===== src/rtl/riscv_data_memory.sv =====
// riscv_data_memory: word RAM with RISC-V sized loads/stores, post-reset fill, optional DMEM_MISALIGN_CHECK_EN
module riscv_data_memory #(
  parameter int DEPTH = 32,
  parameter int INIT_MODE = 1,
  parameter int ADDR_W = $clog2(DEPTH)
) (
  input  logic        clock,
  input  logic        reset,
  input  logic [31:0] position,
  input  logic [31:0] writeData,
  input  logic        memWrite,
  input  logic        memRead,
  input  logic [2:0]  funct3,
  output logic [31:0] readData,
  output logic        readValid,
  output logic        ready,
  output logic        misaligned
);
  typedef enum logic {INIT, IDLE} state_t;
  state_t state, state_next;
  logic [31:0] mem [DEPTH];
  logic [ADDR_W-1:0] count, idx;
  logic [1:0] lane;
  logic [3:0] be;
  logic [31:0] wd, word, sh, load;
  logic idle, bad, we, rd, unused_hi;
  assign unused_hi = ^position[31:ADDR_W+2];
  assign idle = state == IDLE;
  assign lane = funct3[1] ? 2'b00 : funct3[0] ? {position[1], 1'b0} : position[1:0];
`ifdef DMEM_MISALIGN_CHECK_EN
  assign bad = funct3[1] ? position[1:0] != 2'b00 : funct3[0] & position[0];
`else
  assign bad = 1'b0;
`endif
  assign we = idle ? memWrite & ~bad : 1'b1;
  assign rd = idle & memRead & ~memWrite & ~bad;
  assign idx = idle ? position[ADDR_W+1:2] : count;
  assign be = !idle ? 4'hF : funct3[1] ? 4'hF : funct3[0] ? (lane[1] ? 4'b1100 : 4'b0011) : 4'b0001 << lane;
  assign wd = !idle ? (INIT_MODE != 0 ? 32'(count) : 32'h0) : funct3[1] ? writeData : funct3[0] ? {2{writeData[15:0]}} : {4{writeData[7:0]}};
  assign word = mem[idx];
  assign sh = word >> {lane, 3'b000};
  assign load = funct3[1] ? word : funct3[0] ? {{16{~funct3[2] & sh[15]}}, sh[15:0]} : {{24{~funct3[2] & sh[7]}}, sh[7:0]};
  // leave INIT once the last word has been filled
  always_comb state_next = (state == INIT && count == ADDR_W'(DEPTH - 1)) ? IDLE : state;
  // control state, fill counter and registered load result
  always_ff @(posedge clock or negedge reset)
    if (!reset) begin
      state <= INIT;
      count <= '0;
      readData <= '0;
      readValid <= 1'b0;
      ready <= 1'b0;
      misaligned <= 1'b0;
    end else begin
      state <= state_next;
      count <= idle ? count : count + 1'b1;
      ready <= state_next == IDLE;
      readValid <= rd;
      misaligned <= idle & (memWrite | memRead) & bad;
      if (rd) readData <= load;
    end
  // byte-lane writes: fill words during INIT, stores during IDLE; contents survive reset
  always_ff @(posedge clock)
    if (we)
      for (int i = 0; i < 4; i++)
        if (be[i]) mem[idx][8*i +: 8] <= wd[8*i +: 8];
endmodule


===== config.mk =====
export PLATFORM = ihp-sg13g2
export DESIGN_NAME = riscv_data_memory
export DESIGN_NICKNAME = d
export VERILOG_FILES = /design/src/rtl/riscv_data_memory.sv
export SDC_FILE = /design/constraint.sdc
export NUM_CORES = 1
export LEC_CHECK = 0
export ABC_AREA = 1
export BUFFER_PORTS_ARGS = -buffer_cell sg13g2_buf_4
export CELL_PAD_IN_SITES_DETAIL_PLACEMENT = 2
export CELL_PAD_IN_SITES_GLOBAL_PLACEMENT = 2
export CORE_UTILIZATION = 45
export DETAILED_ROUTE_END_ITERATION = 6
export PLACE_DENSITY_LB_ADDON = 0.1
export SLEW_MARGIN = 20
export SYNTH_ARGS = -nofsm -noshare
export SYNTH_HDL_FRONTEND = slang
export SYNTH_SLANG_ARGS = --single-unit

===== constraint.sdc =====
create_clock -name clock -period 2.8 [get_ports clock]
set_input_delay 0.28 -clock clock [delete_from_list [all_inputs] [get_ports clock]]
set_output_delay 0.28 -clock clock [all_outputs]
set_load 0.005 [all_outputs]

===== ihp-sg13g2_excerpts/config.mk =====
# From ihp-sg13g2/config.mk (excerpt)
# A value set with ?= is a default, which the design's own settings replace.
export DONT_USE_CELLS += \
sg13g2_lgcp_1 \
sg13g2_sighold \
sg13g2_slgcp_1 \
sg13g2_dfrbp_2
export IO_PLACER_V ?= Metal2
export IO_PLACER_H ?= Metal3
export MIN_ROUTING_LAYER    ?= Metal2
export MAX_ROUTING_LAYER    ?= Metal5

===== ihp-sg13g2_excerpts/tech.lef =====
# From ihp-sg13g2/lef/sg13g2_tech.lef (excerpt)
LAYER Metal1
  TYPE ROUTING ;
  DIRECTION HORIZONTAL ;
  PITCH 0.42 ;
  WIDTH 0.16 ;
END Metal1
LAYER Metal2
  TYPE ROUTING ;
  DIRECTION VERTICAL ;
  PITCH 0.48 ;
  WIDTH 0.20 ;
END Metal2
LAYER Metal3
  TYPE ROUTING ;
  DIRECTION HORIZONTAL ;
  PITCH 0.42 ;
  WIDTH 0.20 ;
END Metal3
LAYER Metal4
  TYPE ROUTING ;
  DIRECTION VERTICAL ;
  PITCH 0.48 ;
  WIDTH 0.20 ;
END Metal4
LAYER Metal5
  TYPE ROUTING ;
  DIRECTION HORIZONTAL ;
  PITCH 0.42 ;
  WIDTH 0.20 ;
END Metal5
# From ihp-sg13g2/lef/sg13g2_stdcell.lef (excerpt)
SITE CoreSite
  CLASS CORE ;
  SIZE 0.48 BY 3.78 ;
END CoreSite

===== ihp-sg13g2_excerpts/setRC.tcl =====
# From ihp-sg13g2/setRC.tcl (excerpt)
# Resistance in kohm and capacitance in pF, per um of wire. Final timing uses extracted values instead.
set_layer_rc -layer Metal2 -resistance 2.53519E-03 -capacitance 1.69121E-04
set_layer_rc -layer Metal3 -resistance 1.54329E-03 -capacitance 1.82832E-04
set_layer_rc -layer Metal4 -resistance 6.31424E-04 -capacitance 1.66454E-04
set_layer_rc -layer Metal5 -resistance 6.84051E-04 -capacitance 8.57431E-05
set_wire_rc -signal -resistance 2.07259E-03 -capacitance 1.73072E-04
set_wire_rc -clock -resistance 2.48603E-03 -capacitance 1.44812E-04

===== ihp-sg13g2_excerpts/cells.lib =====
/* Excerpt of the cell library that the flow read, with its values unchanged. Cells: for some kinds
   of gate, the type with the most total area after synthesis of run 1. It also covers part of the
   worst setup path after synthesis of run 1. Some of that path's arcs have their delay table, in
   full. Other cells, attributes and tables are omitted. */
/* ihp-sg13g2/lib/sg13g2_stdcell_typ_1p20V_25C.lib */
library (sg13g2_stdcell_typ_1p20V_25C) {
  delay_model : table_lookup;
  capacitive_load_unit (1,pf);
  leakage_power_unit : "1pW";
  time_unit : "1ns";
  voltage_unit : "1V";
  input_threshold_pct_fall : 50;
  input_threshold_pct_rise : 50;
  nom_temperature : 25;
  nom_voltage : 1.2;
  output_threshold_pct_fall : 50;
  output_threshold_pct_rise : 50;
  slew_lower_threshold_pct_fall : 20;
  slew_lower_threshold_pct_rise : 20;
  slew_upper_threshold_pct_fall : 80;
  slew_upper_threshold_pct_rise : 80;
  operating_conditions (sg13g2_stdcell_typ_1p20V_25C) {
    process : 1;
    temperature : 25;
    voltage : 1.2;
  }
  lu_table_template (TIMING_DELAY_7x7ds1) {
    variable_1 : input_net_transition;
    variable_2 : total_output_net_capacitance;
  }
  cell (sg13g2_a21oi_2) {
    area : 14.5152;
    pin (Y) {
      direction : "output";
      function : "!((A1*A2)+B1)";
      timing () {
        related_pin : "A1";
        timing_sense : negative_unate;
        timing_type : combinational;
        cell_fall (TIMING_DELAY_7x7ds1) {
          index_1 ("0.0186, 0.0966, 0.174, 0.3294, 0.6408, 1.263, 2.5074");
          index_2 ("0.001, 0.0468, 0.078, 0.1296, 0.216, 0.36, 0.6");
          values ( \
            "0.0360945, 0.133629, 0.197825, 0.303535, 0.480483, 0.774502, 1.26474", \
            "0.0637239, 0.17566, 0.240317, 0.346135, 0.522742, 0.817585, 1.30751", \
            "0.0806653, 0.212489, 0.280869, 0.38807, 0.564745, 0.85905, 1.34941", \
            "0.103948, 0.270867, 0.350547, 0.467041, 0.647822, 0.942339, 1.43191", \
            "0.136403, 0.357858, 0.45845, 0.598073, 0.801582, 1.10925, 1.60085", \
            "0.179835, 0.48178, 0.614215, 0.795996, 1.04603, 1.40259, 1.93011", \
            "0.237309, 0.647697, 0.831107, 1.07427, 1.40553, 1.85557, 2.48591" \
          );
        }
      }
    }
    pin (A1) {
      direction : "input";
      capacitance : 0.00581304;
    }
    pin (A2) {
      direction : "input";
      capacitance : 0.00608028;
    }
    pin (B1) {
      direction : "input";
      capacitance : 0.00564011;
    }
  }
  cell (sg13g2_a22oi_1) {
    area : 10.8486;
    cell_leakage_power : 138.865;
    pin (Y) {
      direction : "output";
      function : "!((A1*A2)+(B1*B2))";
    }
    pin (A1) {
      direction : "input";
      capacitance : 0.00310361;
    }
    pin (A2) {
      direction : "input";
      capacitance : 0.00309569;
    }
    pin (B1) {
      direction : "input";
      capacitance : 0.00303787;
    }
    pin (B2) {
      direction : "input";
      capacitance : 0.00301539;
    }
  }
  cell (sg13g2_buf_4) {
    area : 14.5152;
    cell_leakage_power : 337.354;
    pin (X) {
      direction : "output";
      function : "A";
    }
    pin (A) {
      direction : "input";
      capacitance : 0.00370215;
    }
  }
  cell (sg13g2_dfrbpq_1) {
    area : 48.9888;
    cell_leakage_power : 510.516;
    pin (Q) {
      direction : "output";
      function : "IQ";
      timing () {
        related_pin : "CLK";
        timing_sense : non_unate;
        timing_type : rising_edge;
        cell_rise (TIMING_DELAY_7x7ds1) {
          index_1 ("0.0186, 0.0966, 0.174, 0.3294, 0.6408, 1.263, 2.5074");
          index_2 ("0.001, 0.0234, 0.039, 0.0648, 0.108, 0.18, 0.3");
          values ( \
            "0.156312, 0.221556, 0.264872, 0.336742, 0.456284, 0.655461, 0.98727", \
            "0.193883, 0.259702, 0.303134, 0.374646, 0.494267, 0.693571, 1.02603", \
            "0.219552, 0.28525, 0.328671, 0.400172, 0.519756, 0.718981, 1.05283", \
            "0.258003, 0.323679, 0.367198, 0.438686, 0.558207, 0.75734, 1.0894", \
            "0.313349, 0.378983, 0.422406, 0.494019, 0.613563, 0.812697, 1.14462", \
            "0.389671, 0.455303, 0.498808, 0.570266, 0.689911, 0.889149, 1.22102", \
            "0.492522, 0.55849, 0.601935, 0.673454, 0.793027, 0.992345, 1.32417" \
          );
        }
      }
    }
    pin (CLK) {
      direction : "input";
      capacitance : 0.00276968;
    }
    pin (D) {
      direction : "input";
      capacitance : 0.00141962;
    }
    pin (RESET_B) {
      direction : "input";
      capacitance : 0.00508666;
    }
    ff (IQ,IQN) {
      clear : "RESET_B'";
      clocked_on : "CLK";
      next_state : "D";
    }
  }
  cell (sg13g2_nand2_1) {
    area : 7.2576;
    cell_leakage_power : 81.2456;
    pin (Y) {
      direction : "output";
      function : "!(A*B)";
    }
    pin (A) {
      direction : "input";
      capacitance : 0.00288593;
    }
    pin (B) {
      direction : "input";
      capacitance : 0.00297812;
    }
  }
  cell (sg13g2_nand2_2) {
    area : 10.8864;
    pin (Y) {
      direction : "output";
      function : "!(A*B)";
      timing () {
        related_pin : "A";
        timing_sense : negative_unate;
        timing_type : combinational;
        cell_fall (TIMING_DELAY_7x7ds1) {
          index_1 ("0.0186, 0.0966, 0.174, 0.3294, 0.6408, 1.263, 2.5074");
          index_2 ("0.001, 0.0468, 0.078, 0.1296, 0.216, 0.36, 0.6");
          values ( \
            "0.027759, 0.128487, 0.194985, 0.3049, 0.488909, 0.795165, 1.30555", \
            "0.0486642, 0.169885, 0.237191, 0.347275, 0.531201, 0.837848, 1.34838", \
            "0.0604594, 0.205843, 0.277278, 0.388975, 0.572965, 0.879277, 1.39052", \
            "0.0763355, 0.262417, 0.345925, 0.467489, 0.655471, 0.962134, 1.4726", \
            "0.099341, 0.346731, 0.452737, 0.598365, 0.809961, 1.12933, 1.64114", \
            "0.131764, 0.467953, 0.607116, 0.796369, 1.05556, 1.42464, 1.97195", \
            "0.178595, 0.631576, 0.82412, 1.07624, 1.41814, 1.88283, 2.53313" \
          );
        }
      }
    }
    pin (A) {
      direction : "input";
      capacitance : 0.00559162;
    }
    pin (B) {
      direction : "input";
      capacitance : 0.00571313;
    }
  }
  cell (sg13g2_o21ai_1) {
    area : 9.072;
    cell_leakage_power : 126.64;
    pin (Y) {
      direction : "output";
      function : "!((A1+A2)*B1)";
    }
    pin (A1) {
      direction : "input";
      capacitance : 0.00337155;
    }
    pin (A2) {
      direction : "input";
      capacitance : 0.0033406;
    }
    pin (B1) {
      direction : "input";
      capacitance : 0.00320963;
    }
  }
}

# == Word level (Yosys, flattened, before mapping) ==
# Memory sizes are Yosys's and may differ from the RTL's.
# Cells that the tools add are included.
# word_totals
ram_bits,1024
inputBits,71
n_memories,1
output_inout_bits,35
register_bits,39
# memory_table
name,words,width,rd,rd_ports_with_merged_regs,write_ports,line,source
mem,32,32,1,0,1,21,logic [31:0] mem [DEPTH];
# op_classes
n_eq_ne,1
bitwise,7
n_shift,2
mux,25
reduce_logical,1
add_sub_neg,1
# ops
op,n
$mux W32,5
$shr A32 B5 Y16,1
$mux W4,4
$mux W1,14
$add A5 B1 Y5 const B,1
$eq A5 B5 Y1 const B,1
$mux W5,1
$and A1 B1 Y1,4
$shl A1 B2 Y4 const A,1
$not A1 Y1,3
$mux W2,1
$logic_and A1 B1 Y1,1

# == Longest topological paths before layout ==
# Gate-level depths: netlist of run 1.
# depth
depth_word,9
depth_mapped,25
mapped_depth_nobuf,19

# == Worst setup path after synthesis of run 1 ==
# Ideal clock, no wire load.
# synth_path
path_kind,register -> register
start,reg state (netlist: idle)
end,reg readData[16]
arrival_time_ns,1.587
setup_ns,0.122
setup_slack_ns,1.091
stages_incl_launch_ff,24
cell_sequence,dfrbpq_1 > buf_16 > nand2_2 > nand2_1 > buf_4 > nor2_2 > buf_8 > buf_8 > nand2_2 > nand2_2 > nor2_2 > nor2_2 > nor2_2 > nand2_1 > nor2_2 > inv_2 > nand2_2 > nand2_2 > o21ai_1 > nand2_2 > nand2_2 > buf_8 > buf_16 > a21oi_2
# synth_via
elab_chain_len,6
elab_cells_between_ends,9
classes_between,shift (1); mux (3); bitwise (4); memory (1)
# synth_rtl
item,line,source
from (decl),20,"state_t state, state_next;"
from (signal assigned),55,state <= state_next;
$mux W5,37,assign idx = idle ? position[ADDR_W+1:2] : count;
$mem_v2 Z32 W32,-,
$shr A32 B5 Y16,41,"assign sh = word >> {lane, 3'b000};"
$and A1 B1 Y1,42,"assign load = funct3[1] ? word : funct3[0] ? {{16{~funct3[2] & sh[15]}}, sh[15:0]} : {{24{~funct3[2] & sh[7]}} ..."
$mux W32 (2 in a row),42,
to (signal assigned),60,if (rd) readData <= load;
to (decl),14,"output logic [31:0] readData,"
# Parallel ways exist; a longest one is shown, timed or not.
# A chain may end at the register's enable or synchronous reset.

# == Worst setup path in the final report of run 1 ==
# layout_path
start,reg state (netlist: idle)
end,mem mem[6][17]
# layout_via
elab_chain_len,4
elab_cells_between_ends,7
classes_between,mux (7)
# layout_rtl
item,line,source
$mux W4,38,assign be = !idle ? 4'hF : funct3[1] ? 4'hF : funct3[0] ? (lane[1] ? 4'b1100 : 4'b0011) : 4'b0001 << lane;
$mux W1,66,if (be[i]) mem[idx][8*i +: 8] <= wd[8*i +: 8];
$mux W1,64,if (we)
$mux W1 (implied by the code),66,
to (decl),21,
# Parallel ways exist; a longest one is shown, timed or not.

# == Cells and area after synthesis of run 1, for the excerpt's cell types ==
# synth_cells_by_type
cell,n,total_area_um2
dfrbpq_1,1063,52075.1
nand2_1,1372,9957.4
o21ai_1,1074,9743.3
a22oi_1,467,5066.3
buf_4,243,3527.2
nand2_2,61,664.1
a21oi_2,11,159.7
other types (28),980,9788.7
all cells,5271,90981.8

# == Cell delays on the worst setup path before layout of run 1 ==
# Ideal clock, no wire load.
# synth_path_start
path_kind,register -> register
launch_clock_arrival_ns,0.0000
# synth_path_arcs
cell,arc,edges,input_slew_ns,fanout,load_cap_pF,cell_delay_ns,out_arrival_ns
dfrbpq_1,CLK -> Q,rise -> rise,0.0000,2,0.0223,0.2094,0.2094
buf_16,A -> X,rise -> rise,0.0990,10,0.0860,0.1115,0.3209
nand2_2,A -> Y,rise -> fall,0.0383,2,0.0057,0.0439,0.3647
nand2_1,B -> Y,fall -> rise,0.0332,1,0.0039,0.0398,0.4046
buf_4,A -> X,rise -> rise,0.0319,8,0.0321,0.1034,0.5080
nor2_2,B -> Y,rise -> fall,0.0491,1,0.0084,0.0390,0.5470
buf_8,A -> X,fall -> fall,0.0325,5,0.0616,0.0911,0.6381
buf_8,A -> X,fall -> fall,0.0387,10,0.0364,0.0851,0.7232
nand2_2,A -> Y,fall -> rise,0.0297,1,0.0057,0.0302,0.7534
nand2_2,A -> Y,rise -> fall,0.0281,1,0.0058,0.0412,0.7947
nor2_2,A -> Y,fall -> rise,0.0326,1,0.0058,0.0580,0.8527
nor2_2,B -> Y,rise -> fall,0.0440,1,0.0058,0.0334,0.8861
nor2_2,A -> Y,fall -> rise,0.0245,1,0.0031,0.0474,0.9336
nand2_1,B -> Y,rise -> fall,0.0337,1,0.0058,0.0605,0.9941
nor2_2,A -> Y,fall -> rise,0.0475,2,0.0088,0.0722,1.0663
inv_2,A -> Y,rise -> fall,0.0563,2,0.0085,0.0367,1.1030
nand2_2,A -> Y,fall -> rise,0.0257,1,0.0060,0.0295,1.1325
nand2_2,B -> Y,rise -> fall,0.0334,1,0.0032,0.0429,1.1754
o21ai_1,A2 -> Y,fall -> rise,0.0244,2,0.0088,0.1158,1.2912
nand2_2,A -> Y,rise -> fall,0.1229,1,0.0055,0.0654,1.3566
nand2_2,A -> Y,fall -> rise,0.0471,1,0.0087,0.0399,1.3964
buf_8,A -> X,rise -> rise,0.0337,7,0.0352,0.0766,1.4731
buf_16,A -> X,rise -> rise,0.0316,10,0.0576,0.0735,1.5465
a21oi_2,A1 -> Y,rise -> fall,0.0288,1,0.0014,0.0406,1.5871
# synth_path_end
arrival_time_ns,1.5871
t_required_ns,2.6778
setup_slack_ns,1.0907

==> out/results.tsv, run 1 <==
stage	metric	value	unit
run_status	status	finished with violations	
run_status	failing checks	fanout limit	
synth	Synth Warn #	1	
synth	sequential area share after synthesis	57.2	%
flow_run	MaxCap Viol Count	0	
die	chip height	485	microns
cts	Clock Latency Late Sink	0.43	ns
final_layout	share of layout cells above drive strength 1	8.86	%
synth	Compound-Gate Fraction of Synth Area	19.1	%
pwr	Pwr Total	39.3	mW
route	final wirelength	253	mm
sta	Max-slew headroom	63.2	%
critical_path	Worst path max stage delay	0.46	ns
critical_path	R2R Path End	mem[6][17]$_DFFE_PP_	
final_layout	most common cell after layout, fill and taps aside	nand2_1	
sta	Max Transition Viols Final	0	
worst_hold_path	hold path depth	5	
place	Port Buffers	79	
synth	Mapped Cells	5271	
global_routing	vias in the first global route	44800	
worst_hold_path	Hold Startpoint	funct3[0]	
synth	top post-synthesis cells by area	dfrbpq_1 (57%), nand2_1 (11%), o21ai_1 (11%), a22oi_1 (5.6%), buf_4 (3.9%)	
sta	RSZ-0062 raised after global routing	no	
die	total I/O pin count	106	
route	Routed Antenna Nets	0	
global_routing	initial antenna violation count	0	
global_routing	Congestion Overflow GR	0	
die	Tap Cells	0	
die	die area	235000	sq um
route	DRC viols	0	
sta	minimum clock period	2.68	ns
route	wire per inst	37.3	microns
cts	CTS root buffer	buf_16	
cts	htree depth	5	
global_routing	Tot GR Track Use	13.6	%
critical_path	Critical R2R Launch	idle$_DFFE_PN0P_	
critical_path	WS Path Type	flop to flop	
final_layout	fillers	12200	
pwr	Int Pwr	32.4	mW
cts	Clock transition at path regs	0.03	ns
critical_path	r2r setup slk	0.12	ns
synth	fraction of the mapped netlist area in simple logic gates	14.8	%
cts	CTS max path bufs	4	
critical_path	Slowest cell on crit path	nor2_1	
pwr	NetSw	6.96	mW
synth	mux cell area share after synthesis	0.0199	%
critical_path	CP dominant cell by count	buf_1	
die	Core Region	200000	sq um
final_layout	diodes inserted	0	
synth	post-synth top area share	57.2	%
synth	Avg Inst Size Synth	17.3	sq um
synth	Post-synth top flop	dfrbpq_1	
route	drt first pass iters	5	
pwr	switching share of power	17.7	%
synth	mapped cell area	91000	sq um
worst_hold_path	Worst Hold End	readData[11]$_DFFE_PN0P_	
worst_hold_path	Worst Hold Class	primary input to flop	
pwr	VDD IR max	0.0359	V
sta	Max Clock Freq	0.373	GHz
route	DR vias	41900	
critical_path	Worst Setup End Kind	flop	
place	Post-DP HPWL	194	mm
synth	largest area contributor in the netlist	dfrbpq_1	
sta	final hold vios	0	
final_layout	Total Nets Final	6849	
synth	xor and xnor area share after synthesis	0.0798	%
cts	TritonCTS clock tree	built	
global_routing	pin count of the biggest net entering global routing	17	
cts	TritonCTS Sinks	1063	
pwr	Clock power frac	37.2	%
sta	max-fanout violation count	1	
critical_path	CP max FO	8	
final_layout	non-filler cells, final	6782	
critical_path	crit-path cells	buf_1 -> nor2_1 -> nor2_2 -> buf_1 -> nand2_1 -> buf_1 -> nor2_1 -> nand2_1 -> buf_1 -> o21ai_1	
place	placed cells	6591	
die	FP Rows	118	
route	mean number of vias per cell	6.18	
pwr	sequential power share	56.8	%
critical_path	Critical Path RT	3.08	ns
cts	Inserted Clock Buffers	182	
pwr	pwr/cell area	366	nW/um^2
pwr	leakage dissipation	6300	nW
final_layout	Area Growth Syn to Fin	18.0	%
global_routing	first-pass GRT wire length	367	mm
synth	library cells used by synthesis	35	
die	initial core utilization	45.4	%
route	Starting DRT DRC Count	2630	
sta	Finish-stage setup viols	0	
place	Placed Area	98800	sq um
synth	synthesis-stage register bit count	1063	
critical_path	Worst setup SP type	flop	
place	GPL Wtd Cong	0.493	
critical_path	WP data arrival	2.96	ns
die	die width	485	microns
sta	Clock Skew	0.0143	ns
final_layout	most frequent cells in the layout	nand2_1 (1367), o21ai_1 (1074), dfrbpq_1 (1062)	
sta	Final Cycle Share	95.7	%
synth	largest family of logic cells by synthesized area	compound AO/OA/AOI/OAI gates	
critical_path	Worst R2R Path Depth	10	
pwr	Logic pwr share	6.0	%
final_layout	cell area after layout	107000	sq um
sta	Worst-Margin Slew	0.924	ns
==> what timing repair did <==
item,in CTS,in global routing
hold buffers,1,0
pin swaps,2,0
endpoints found under the setup margin,26,77
endpoints found under the hold margin,4,0
setup buffers,2,0
gates resized for setup,4,5
==> through the flow <==
stage	utilization (%)	setup WS [ns]	hold slack, ns	TNS [ns]
after floorplan	-	1.09	0.266	0
after global placement	49.3	-0.00598	0.277	-0.0169
after detailed placement	49.3	-0.0771	0.281	-0.442
after CTS	53.6	0.00743	0.0770	0
after global routing	53.6	0.00230	0.0936	0
final	53.6	0.121	0.184	0
==> how the worst max path moves through the flow <==
| stage | to | from | cells after the start |
|---|---|---|---|
| 6_report | mem[6][17]$_DFFE_PP_ | idle$_DFFE_PN0P_ | 10 |
| 5_1_grt | mem[22][20]$_DFFE_PP_ | idle$_DFFE_PN0P_ | 10 |
| 4_1_cts | mem[19][28]$_DFFE_PP_ | idle$_DFFE_PN0P_ | 11 |
| 3_5_place_dp | mem[18][11]$_DFFE_PP_ | idle$_DFFE_PN0P_ | 12 |
| 3_3_place_gp | mem[11][27]$_DFFE_PP_ | idle$_DFFE_PN0P_ | 10 |
| 2_1_floorplan | readData[16]$_DFFE_PN0P_ | idle$_DFFE_PN0P_ | 23 |
==> layout make-up <==
type	instances	area [sq um]	share of cell area, %
sequential	1063	52100	48.5
multi-input combinational	3549	31000	28.9
clock buffer	187	8480	7.90
timing repair buffer	882	7900	7.36
tie	1025	7440	6.93
inverter	75	459	0.428
clock inverter	1	5.44	0.00507
==> critical path, delay by kind of cell (launching register included) <==
| family | cells | cell delay (ns) |
|---|---|---|
| simple gates | 5 | 1.36 |
| compound gates | 1 | 0.12 |
| buf+inv | 4 | 0.77 |
| flops | 1 | 0.28 |
==> layer usage <==
metal	vias up	wire [microns]	global-route usage, %
Metal5	-	150	0.0173
Metal4	15	7180	0.380
Metal3	780	111000	21.6
Metal2	20300	135000	33.5
Metal1	20800	-	-
==> power by group through the flow <==
stage | combinational (mW) | clock [mW] | sequential [mW]
after floorplan | 1.42 | 0 | 22.3
after global placement | 2.16 | 0 | 22.5
after detailed placement | 2.26 | 0 | 22.5
after CTS | 2.30 | 14.7 | 22.3
after global routing | 2.61 | 15.2 | 22.4
final | 2.35 | 14.6 | 22.3
==> synth_stat cells (30+ instances only) <==
cell         n
nand2_1   1372
o21ai_1   1074
dfrbpq_1  1063
a22oi_1    467
buf_4      243
a21oi_1    226
buf_1      141
buf_2      137
nor2_1     131
inv_1       66
nand2_2     61
nor2_2      56
buf_8       45
nand3_1     40
a21o_1      30
==> cell families (layout without fill, tap and decap cells) <==
| group | Yosys count | after routing |
|---|---|---|
| multiplexers | 1 | 1 |
| XOR/XNOR | 5 | 5 |
| flip-flops | 1063 | 1063 |
| AND/OR/NAND/NOR | 1735 | 1735 |
| buffers and inverters | 657 | 1145 |
| AO/OA/AOI/OAI | 1808 | 1808 |
| other | 2 | 1025 |
==> sequential cells by signal (all words and copies together) (netlist names) <==
name       flops
count          5
mem         1024
idle           1
readValid      1
readData      32
Power figures use the tool's default switching activity.
==> run 2: changes to the inputs <==
ABC_AREA = unset   (was 1)
==> run 2 against run 1 <==
The run still ends with fanout limit unresolved; count of clock-buffer cells in the layout unchanged; critical path depth rose by 3; sequential power is essentially flat; fmax shrank 0.19%; synthesized cell count is 27% lower; die area grew 0.77%; sequential share of layout area down 0.38 points; design area up 0.78%; critical endpoint is now readData[18]$_DFFE_PN0P_; largest power group unchanged; highest routed layer unchanged.
==> out/results.tsv, run 2 <==
stage	metric	value	unit
run_status	status	finished with violations	
run_status	failing checks	fanout limit	
sta	Worst-Margin Slew	0.870	ns
final_layout	Total Nets Final	5198	
final_layout	Area Growth Syn to Fin	17.9	%
route	Metal4 Wirelength	3.40	mm
final_layout	Reg area	52100	sq um
critical_path	R2R Path End	readData[18]$_DFFE_PN0P_	
global_routing	first-pass GRT wire length	309	mm
pwr	Pwr Total	39.5	mW
synth	synthesis-stage register bit count	1063	
route	WL Metal3	96.2	mm
route	Starting DRT DRC Count	1634	
global_routing	initial antenna violation count	0	
sta	Max Transition Viols Final	0	
critical_path	Worst R2R Path Depth	13	
route	highest metal used	Metal5	
final_layout	share of layout cells above drive strength 1	7.04	%
final_layout	area occupied by multi-input gates	35000	sq um
final_layout	most common cell after layout, fill and taps aside	dfrbpq_1	
sta	RSZ-0062 raised after global routing	yes	
worst_hold_path	hold path depth	3	
synth	post-synth top area share	56.8	%
synth	mapped cell area	91800	sq um
sta	Clock Skew	0.0121	ns
final_layout	cell area after layout	108000	sq um
die	Tap Cells	0	
global_routing	pin count of the biggest net entering global routing	17	
die	chip height	487	microns
global_routing	Tot GR Track Use	11.6	%
final_layout	most frequent cells in the layout	dfrbpq_1 (1063), tiehi (1024), mux2_1 (851)	
sta	max-fanout violation count	1	
worst_hold_path	Worst Hold End	mem[23][7]$_DFFE_PP_	
cts	Clock Latency Late Sink	0.42	ns
critical_path	Worst Setup End Kind	flop	
critical_path	r2r setup slk	0.12	ns
pwr	leakage dissipation	6580	nW
final_layout	max FFs per register	1024	
cts	CTS root buffer	buf_16	
cts	CTS max path bufs	4	
place	Post-DP HPWL	163	mm
die	initial core utilization	45.2	%
cts	Clock transition at path regs	0.03	ns
synth	top post-synthesis cells by area	dfrbpq_1 (57%), mux2_1 (17%), mux4_1 (9.9%), nand2_1 (2.8%), o21ai_1 (2.7%)	
final_layout	most flop-heavy register	mem	
place	placed cells	4934	
critical_path	Worst setup SP type	flop	
critical_path	Critical Path RT	3.08	ns
synth	largest area contributor in the netlist	dfrbpq_1	
global_routing	vias in the first global route	35800	
final_layout	fillers	11300	
synth	Post-synth top cells	dfrbpq_1 (1063), mux2_1 (851), nand2_1 (351)	
cts	Inserted Clock Buffers	182	
critical_path	CP max FO	8	
cts	TritonCTS Sinks	1063	
cts	TritonCTS clock tree	built	
route	DRC viols	0	
synth	Synth Warn #	1	
sta	final hold vios	0	
global_routing	Congestion Overflow GR	0	
final_layout	final core occ	53.3	%
die	die area	237000	sq um
cts	htree depth	5	
synth	Post-synth top flop	dfrbpq_1	
pwr	VDD IR max	0.0106	V
route	Routed Antenna Nets	0	
synth	top-count cell post-synth	dfrbpq_1	
sta	Finish-stage setup viols	0	
place	GPL Wtd Cong	0.491	
route	drt first pass iters	5	
pwr	pwr/cell area	365	nW/um^2
sta	setup TNS	0	ns
final_layout	diodes inserted	0	
place	Port Buffers	79	
flow_run	MaxCap Viol Count	0	
route	final wirelength	215	mm
worst_hold_path	Hold Startpoint	writeData[7]	
worst_hold_path	Worst Hold Class	primary input to flop	
place	Placed Area	99600	sq um
route	Metal2 wire length	115	mm
final_layout	non-filler cells, final	5131	
route	wire per inst	41.9	microns
route	mean number of vias per cell	6.26	
synth	library cells used by synthesis	33	
sta	minimum clock period	2.68	ns
synth	Avg Inst Size Synth	24.0	sq um
synth	Mapped Cells	3830	
synth	sequential area share after synthesis	56.8	%
sta	Max Clock Freq	0.373	GHz
final_layout	Top Registers	mem x1024, readData x32, count x5	
route	DR vias	32100	
die	Core Region	203000	sq um
critical_path	WP data arrival	2.97	ns
die	total I/O pin count	106	
die	FP Rows	119	
die	die width	487	microns
critical_path	Critical R2R Launch	idle$_DFFE_PN0P_	
critical_path	WS Path Type	flop to flop	
sta	Final Cycle Share	95.8	%
sta	Max-slew headroom	65.3	%
run 2: changes by cell type in the layout (fill, tap and decap cells not counted), sizes merged, moves of 28 or more:
cell | previous run | this run
a21oi | 237 | 88
a22oi | 467 | 129
and2 | 4 | 51
buf | 1068 | 748
inv | 76 | 18
mux2 | 1 | 851
mux4 | 0 | 239
nand2 | 1433 | 351
nor2 | 187 | 113
nor2b | 10 | 38
nor4 | 33 | 1
o21ai | 1074 | 276
or2 | 0 | 29
run 2: layer usage:
layer	GRT usage [%]	up-vias
Metal1	-	16400
Metal2	28.0	15300
Metal3	18.9	379
Metal4	0.183	23
Metal5	0.105	-
run 2: layout make-up:
cell class / count / area share [%]
clock buffer: 187 / 7.84
clock inverter: 1 / 0.00503
multi-input combinational: 2276 / 32.4
tie: 1025 / 6.88
sequential: 1063 / 48.1
timing repair buffer: 562 / 4.71
inverter: 17 / 0.0855
run 2: critical path, stage by stage, from the launching register on:
cell and delay (ns):
dfrbpq_1 0.17, buf_2 0.12, mux2_1 0.34, buf_2 0.21, buf_4 0.16, buf_1 0.13
mux4_1 0.26, nor2b_1 0.08, or4_1 0.30, a221oi_1 0.17, buf_1 0.19, buf_1 0.22
or2_1 0.14, nand3_1 0.07
run 2: worst max path at each step:
stage / startpoint / endpoint / slack (ns) / cells past startpoint
6_report: idle$_DFFE_PN0P_ / readData[18]$_DFFE_PN0P_ / 0.12 / 13
5_1_grt: idle$_DFFE_PN0P_ / mem[31][13]$_DFFE_PP_ / -0.04 / 9
4_1_cts: idle$_DFFE_PN0P_ / readData[18]$_DFFE_PN0P_ / 0.02 / 15
3_5_place_dp: idle$_DFFE_PN0P_ / readData[21]$_DFFE_PN0P_ / 0.05 / 15
3_3_place_gp: idle$_DFFE_PN0P_ / readData[19]$_DFFE_PN0P_ / 0.05 / 15
2_1_floorplan: position[4] / readData[16]$_DFFE_PN0P_ / 0.88 / 15
run 2: report_power, final:
part           total [mW]  internal, mW  switching [mW]
clock network        14.6          9.72            4.87
logic                2.58          1.27            1.31
registers            22.3          21.9           0.406
total                39.5          32.9            6.59
run 2: repair_timing:
item | CTS | global route
resized for setup | 0 | 6
hold buffers | 1 | 0
endpoints found under the hold margin | 3 | 0
setup endpoints to repair | 0 | 58
setup buffers | 0 | 8
run 2: kinds of logic (layout without fill, tap and decap cells):
kind of cell | Yosys count | count (layout) | share of synthesized area (%)
XOR/XNOR | 5 | 5 | 0.0791
other | 2 | 1025 | 0.0158
AO/OA/AOI/OAI | 508 | 508 | 5.39
AND/OR/NAND/NOR | 673 | 673 | 5.90
buffers and inverters | 489 | 767 | 5.10
flip-flops | 1063 | 1063 | 56.8
multiplexers | 1090 | 1090 | 26.8
run 2: stage by stage:
stage	hold slack (ns)	setup slack, ns
3_5_place_dp	0.277	0.0471
5_1_grt	0.137	-0.0447
4_1_cts	0.149	0.0197
2_1_floorplan	0.262	0.885
6_report	0.222	0.116
3_3_place_gp	0.270	0.0465
==> run 3: changes to the inputs <==
REMOVE_ABC_BUFFERS = 1   (was unset)
==> run 3 against run 2 <==
The flow still finishes with violations (fanout limit); combinational power increased by 2%; sequential power about the same; first-iteration DRC count fell by 0.80%; critical endpoint is now mem[8][13]$_DFFE_PP_; largest power group unchanged.
==> out/results.tsv, run 3 (synthesized netlist as in run 2, its figures left out) <==
stage	metric	value	unit
global_routing	Congestion Overflow GR	0	
worst_hold_path	Worst Hold Class	primary input to flop	
sta	Clock Skew	0.0173	ns
die	die area	237000	sq um
cts	Inserted Clock Buffers	182	
critical_path	Worst setup SP type	flop	
sta	final hold vios	0	
final_layout	cell area after layout	108000	sq um
die	Core Region	203000	sq um
route	DR vias	32300	
route	Routed Antenna Nets	0	
cts	htree depth	5	
place	Port Buffers	79	
sta	Worst-Margin Slew	0.709	ns
run_status	status	finished with violations	
final_layout	most flop-heavy register	mem	
route	final wirelength	220	mm
final_layout	max FFs per register	1024	
cts	Clock Latency Late Sink	0.42	ns
final_layout	final core occ	53.3	%
global_routing	initial antenna violation count	2	
global_routing	vias in the first global route	36300	
die	Tap Cells	0	
place	Post-DP HPWL	166	mm
route	wire per inst	42.9	microns
final_layout	most common cell after layout, fill and taps aside	dfrbpq_1	
pwr	leakage dissipation	6590	nW
final_layout	Top Registers	mem x1024, readData x32, count x5	
final_layout	most frequent cells in the layout	dfrbpq_1 (1063), tiehi (1024), mux2_1 (851)	
final_layout	Total Nets Final	5206	
sta	setup TNS	0	ns
critical_path	CP max FO	8	
critical_path	WS Path Type	flop to flop	
die	total I/O pin count	106	
pwr	VDD IR max	0.0203	V
die	initial core utilization	45.2	%
sta	Final Cycle Share	97.4	%
global_routing	pin count of the biggest net entering global routing	17	
critical_path	Worst Setup End Kind	flop	
sta	max-fanout violation count	1	
global_routing	Tot GR Track Use	11.9	%
cts	Clock transition at path regs	0.03	ns
cts	CTS root buffer	buf_16	
route	drt first pass iters	5	
sta	Max Transition Viols Final	0	
sta	Finish-stage setup viols	0	
global_routing	first-pass GRT wire length	316	mm
final_layout	Area Growth Syn to Fin	17.9	%
die	chip height	487	microns
die	die width	487	microns
sta	minimum clock period	2.73	ns
sta	Min Hold Slack	0.201	ns
place	GPL Wtd Cong	0.479	
route	DRC viols	0	
sta	Max Clock Freq	0.367	GHz
cts	TritonCTS clock tree	built	
critical_path	Critical Path RT	3.09	ns
run_status	failing checks	fanout limit	
cts	TritonCTS Sinks	1063	
final_layout	fillers	11300	
pwr	pwr/cell area	366	nW/um^2
place	Placed Area	99600	sq um
die	FP Rows	119	
sta	Max-slew headroom	71.7	%
final_layout	share of layout cells above drive strength 1	7.20	%
final_layout	diodes inserted	0	
route	Starting DRT DRC Count	1621	
flow_run	MaxCap Viol Count	0	
sta	RSZ-0062 raised after global routing	yes	
critical_path	WP data arrival	3.02	ns
cts	CTS max path bufs	4	
route	mean number of vias per cell	6.29	
==> run 3: cell types whose count changed in the layout (fill, tap and decap cells not counted) <==
cell / change
buf_2: +19
buf_8: -7
buf_1: -2
buf_4: -2
nand2_1: +1
nand2_2: -1
==> run 3: final timing paths <==
| kind | startpoint | to | slack, ns | depth (start not counted) |
|---|---|---|---|---|
| max in group asynchronous | reset | count[2]$_DFFE_PN0N_ | 1.63 | 4 |
| min reg2reg | mem[16][7]$_DFFE_PP_ | mem[16][7]$_DFFE_PP_ | 0.28 | 2 |
| min in group asynchronous | reset | readData[31]$_DFFE_PN0P_ | 0.45 | 2 |
| max reg2reg | idle$_DFFE_PN0P_ | mem[8][13]$_DFFE_PP_ | 0.07 | 8 |
| max | idle$_DFFE_PN0P_ | mem[8][13]$_DFFE_PP_ | 0.07 | 8 |
| min | funct3[1] | readData[30]$_DFFE_PN0P_ | 0.20 | 4 |
==> run 3: worst max-delay path, stage by stage (launching register included) <==
cell	delay, ns
dfrbpq_1	0.25
buf_1	0.18
buf_2	0.17
nor2b_1	0.28
a22oi_1	0.19
buf_1	0.22
nor2_1	0.44
nand2_1	0.62
mux2_1	0.25
==> run 3: layout make-up <==
type	instances	area (sq um)	share of cell area, %
clock buffer	187	8480	7.84
clock inverter	1	5.44	0.00503
timing repair buffer	570	5060	4.68
tie	1025	7440	6.88
inverter	17	92.5	0.0856
multi-input combinational	2276	35000	32.4
sequential	1063	52100	48.1
==> run 3: routing by layer <==
| metal | routed length (microns) | part of all wire [%] | GRT usage (%) | up-vias |
|---|---|---|---|---|
| Metal5 | 558 | 0.25 | 0.0659 | - |
| Metal2 | 116000 | 53 | 28.2 | 15500 |
| Metal4 | 3250 | 1.5 | 0.201 | 25 |
| Metal1 | - | - | - | 16400 |
| Metal3 | 101000 | 46 | 19.8 | 383 |
==> run 3: repair_timing <==
item | CTS | global route
setup endpoints to repair | 24 | 54
hold buffers | 1 | 0
setup buffers | 2 | 2
pin swaps | 1 | 1
gates cloned | 0 | 0
endpoints found under the hold margin | 3 | 0
resized for setup | 0 | 6
==> run 3: through the flow <==
stage | setup WS (ns) | cells | power (mW)
2_1_floorplan | -7.53 | 4381 | 24.8
3_3_place_gp | -0.135 | 4946 | 25.0
3_5_place_dp | -0.204 | 4946 | 25.1
4_1_cts | 0.0551 | 5137 | 39.6
5_1_grt | -0.0246 | 5139 | 40.5
6_report | 0.0737 | 5139 | 39.6
==> run 3: where the power goes <==
group	internal (mW)	switching, mW	total (mW)
registers	21.9	0.396	22.3
clock network	9.72	4.90	14.6
logic	1.27	1.35	2.62
total	32.9	6.64	39.6
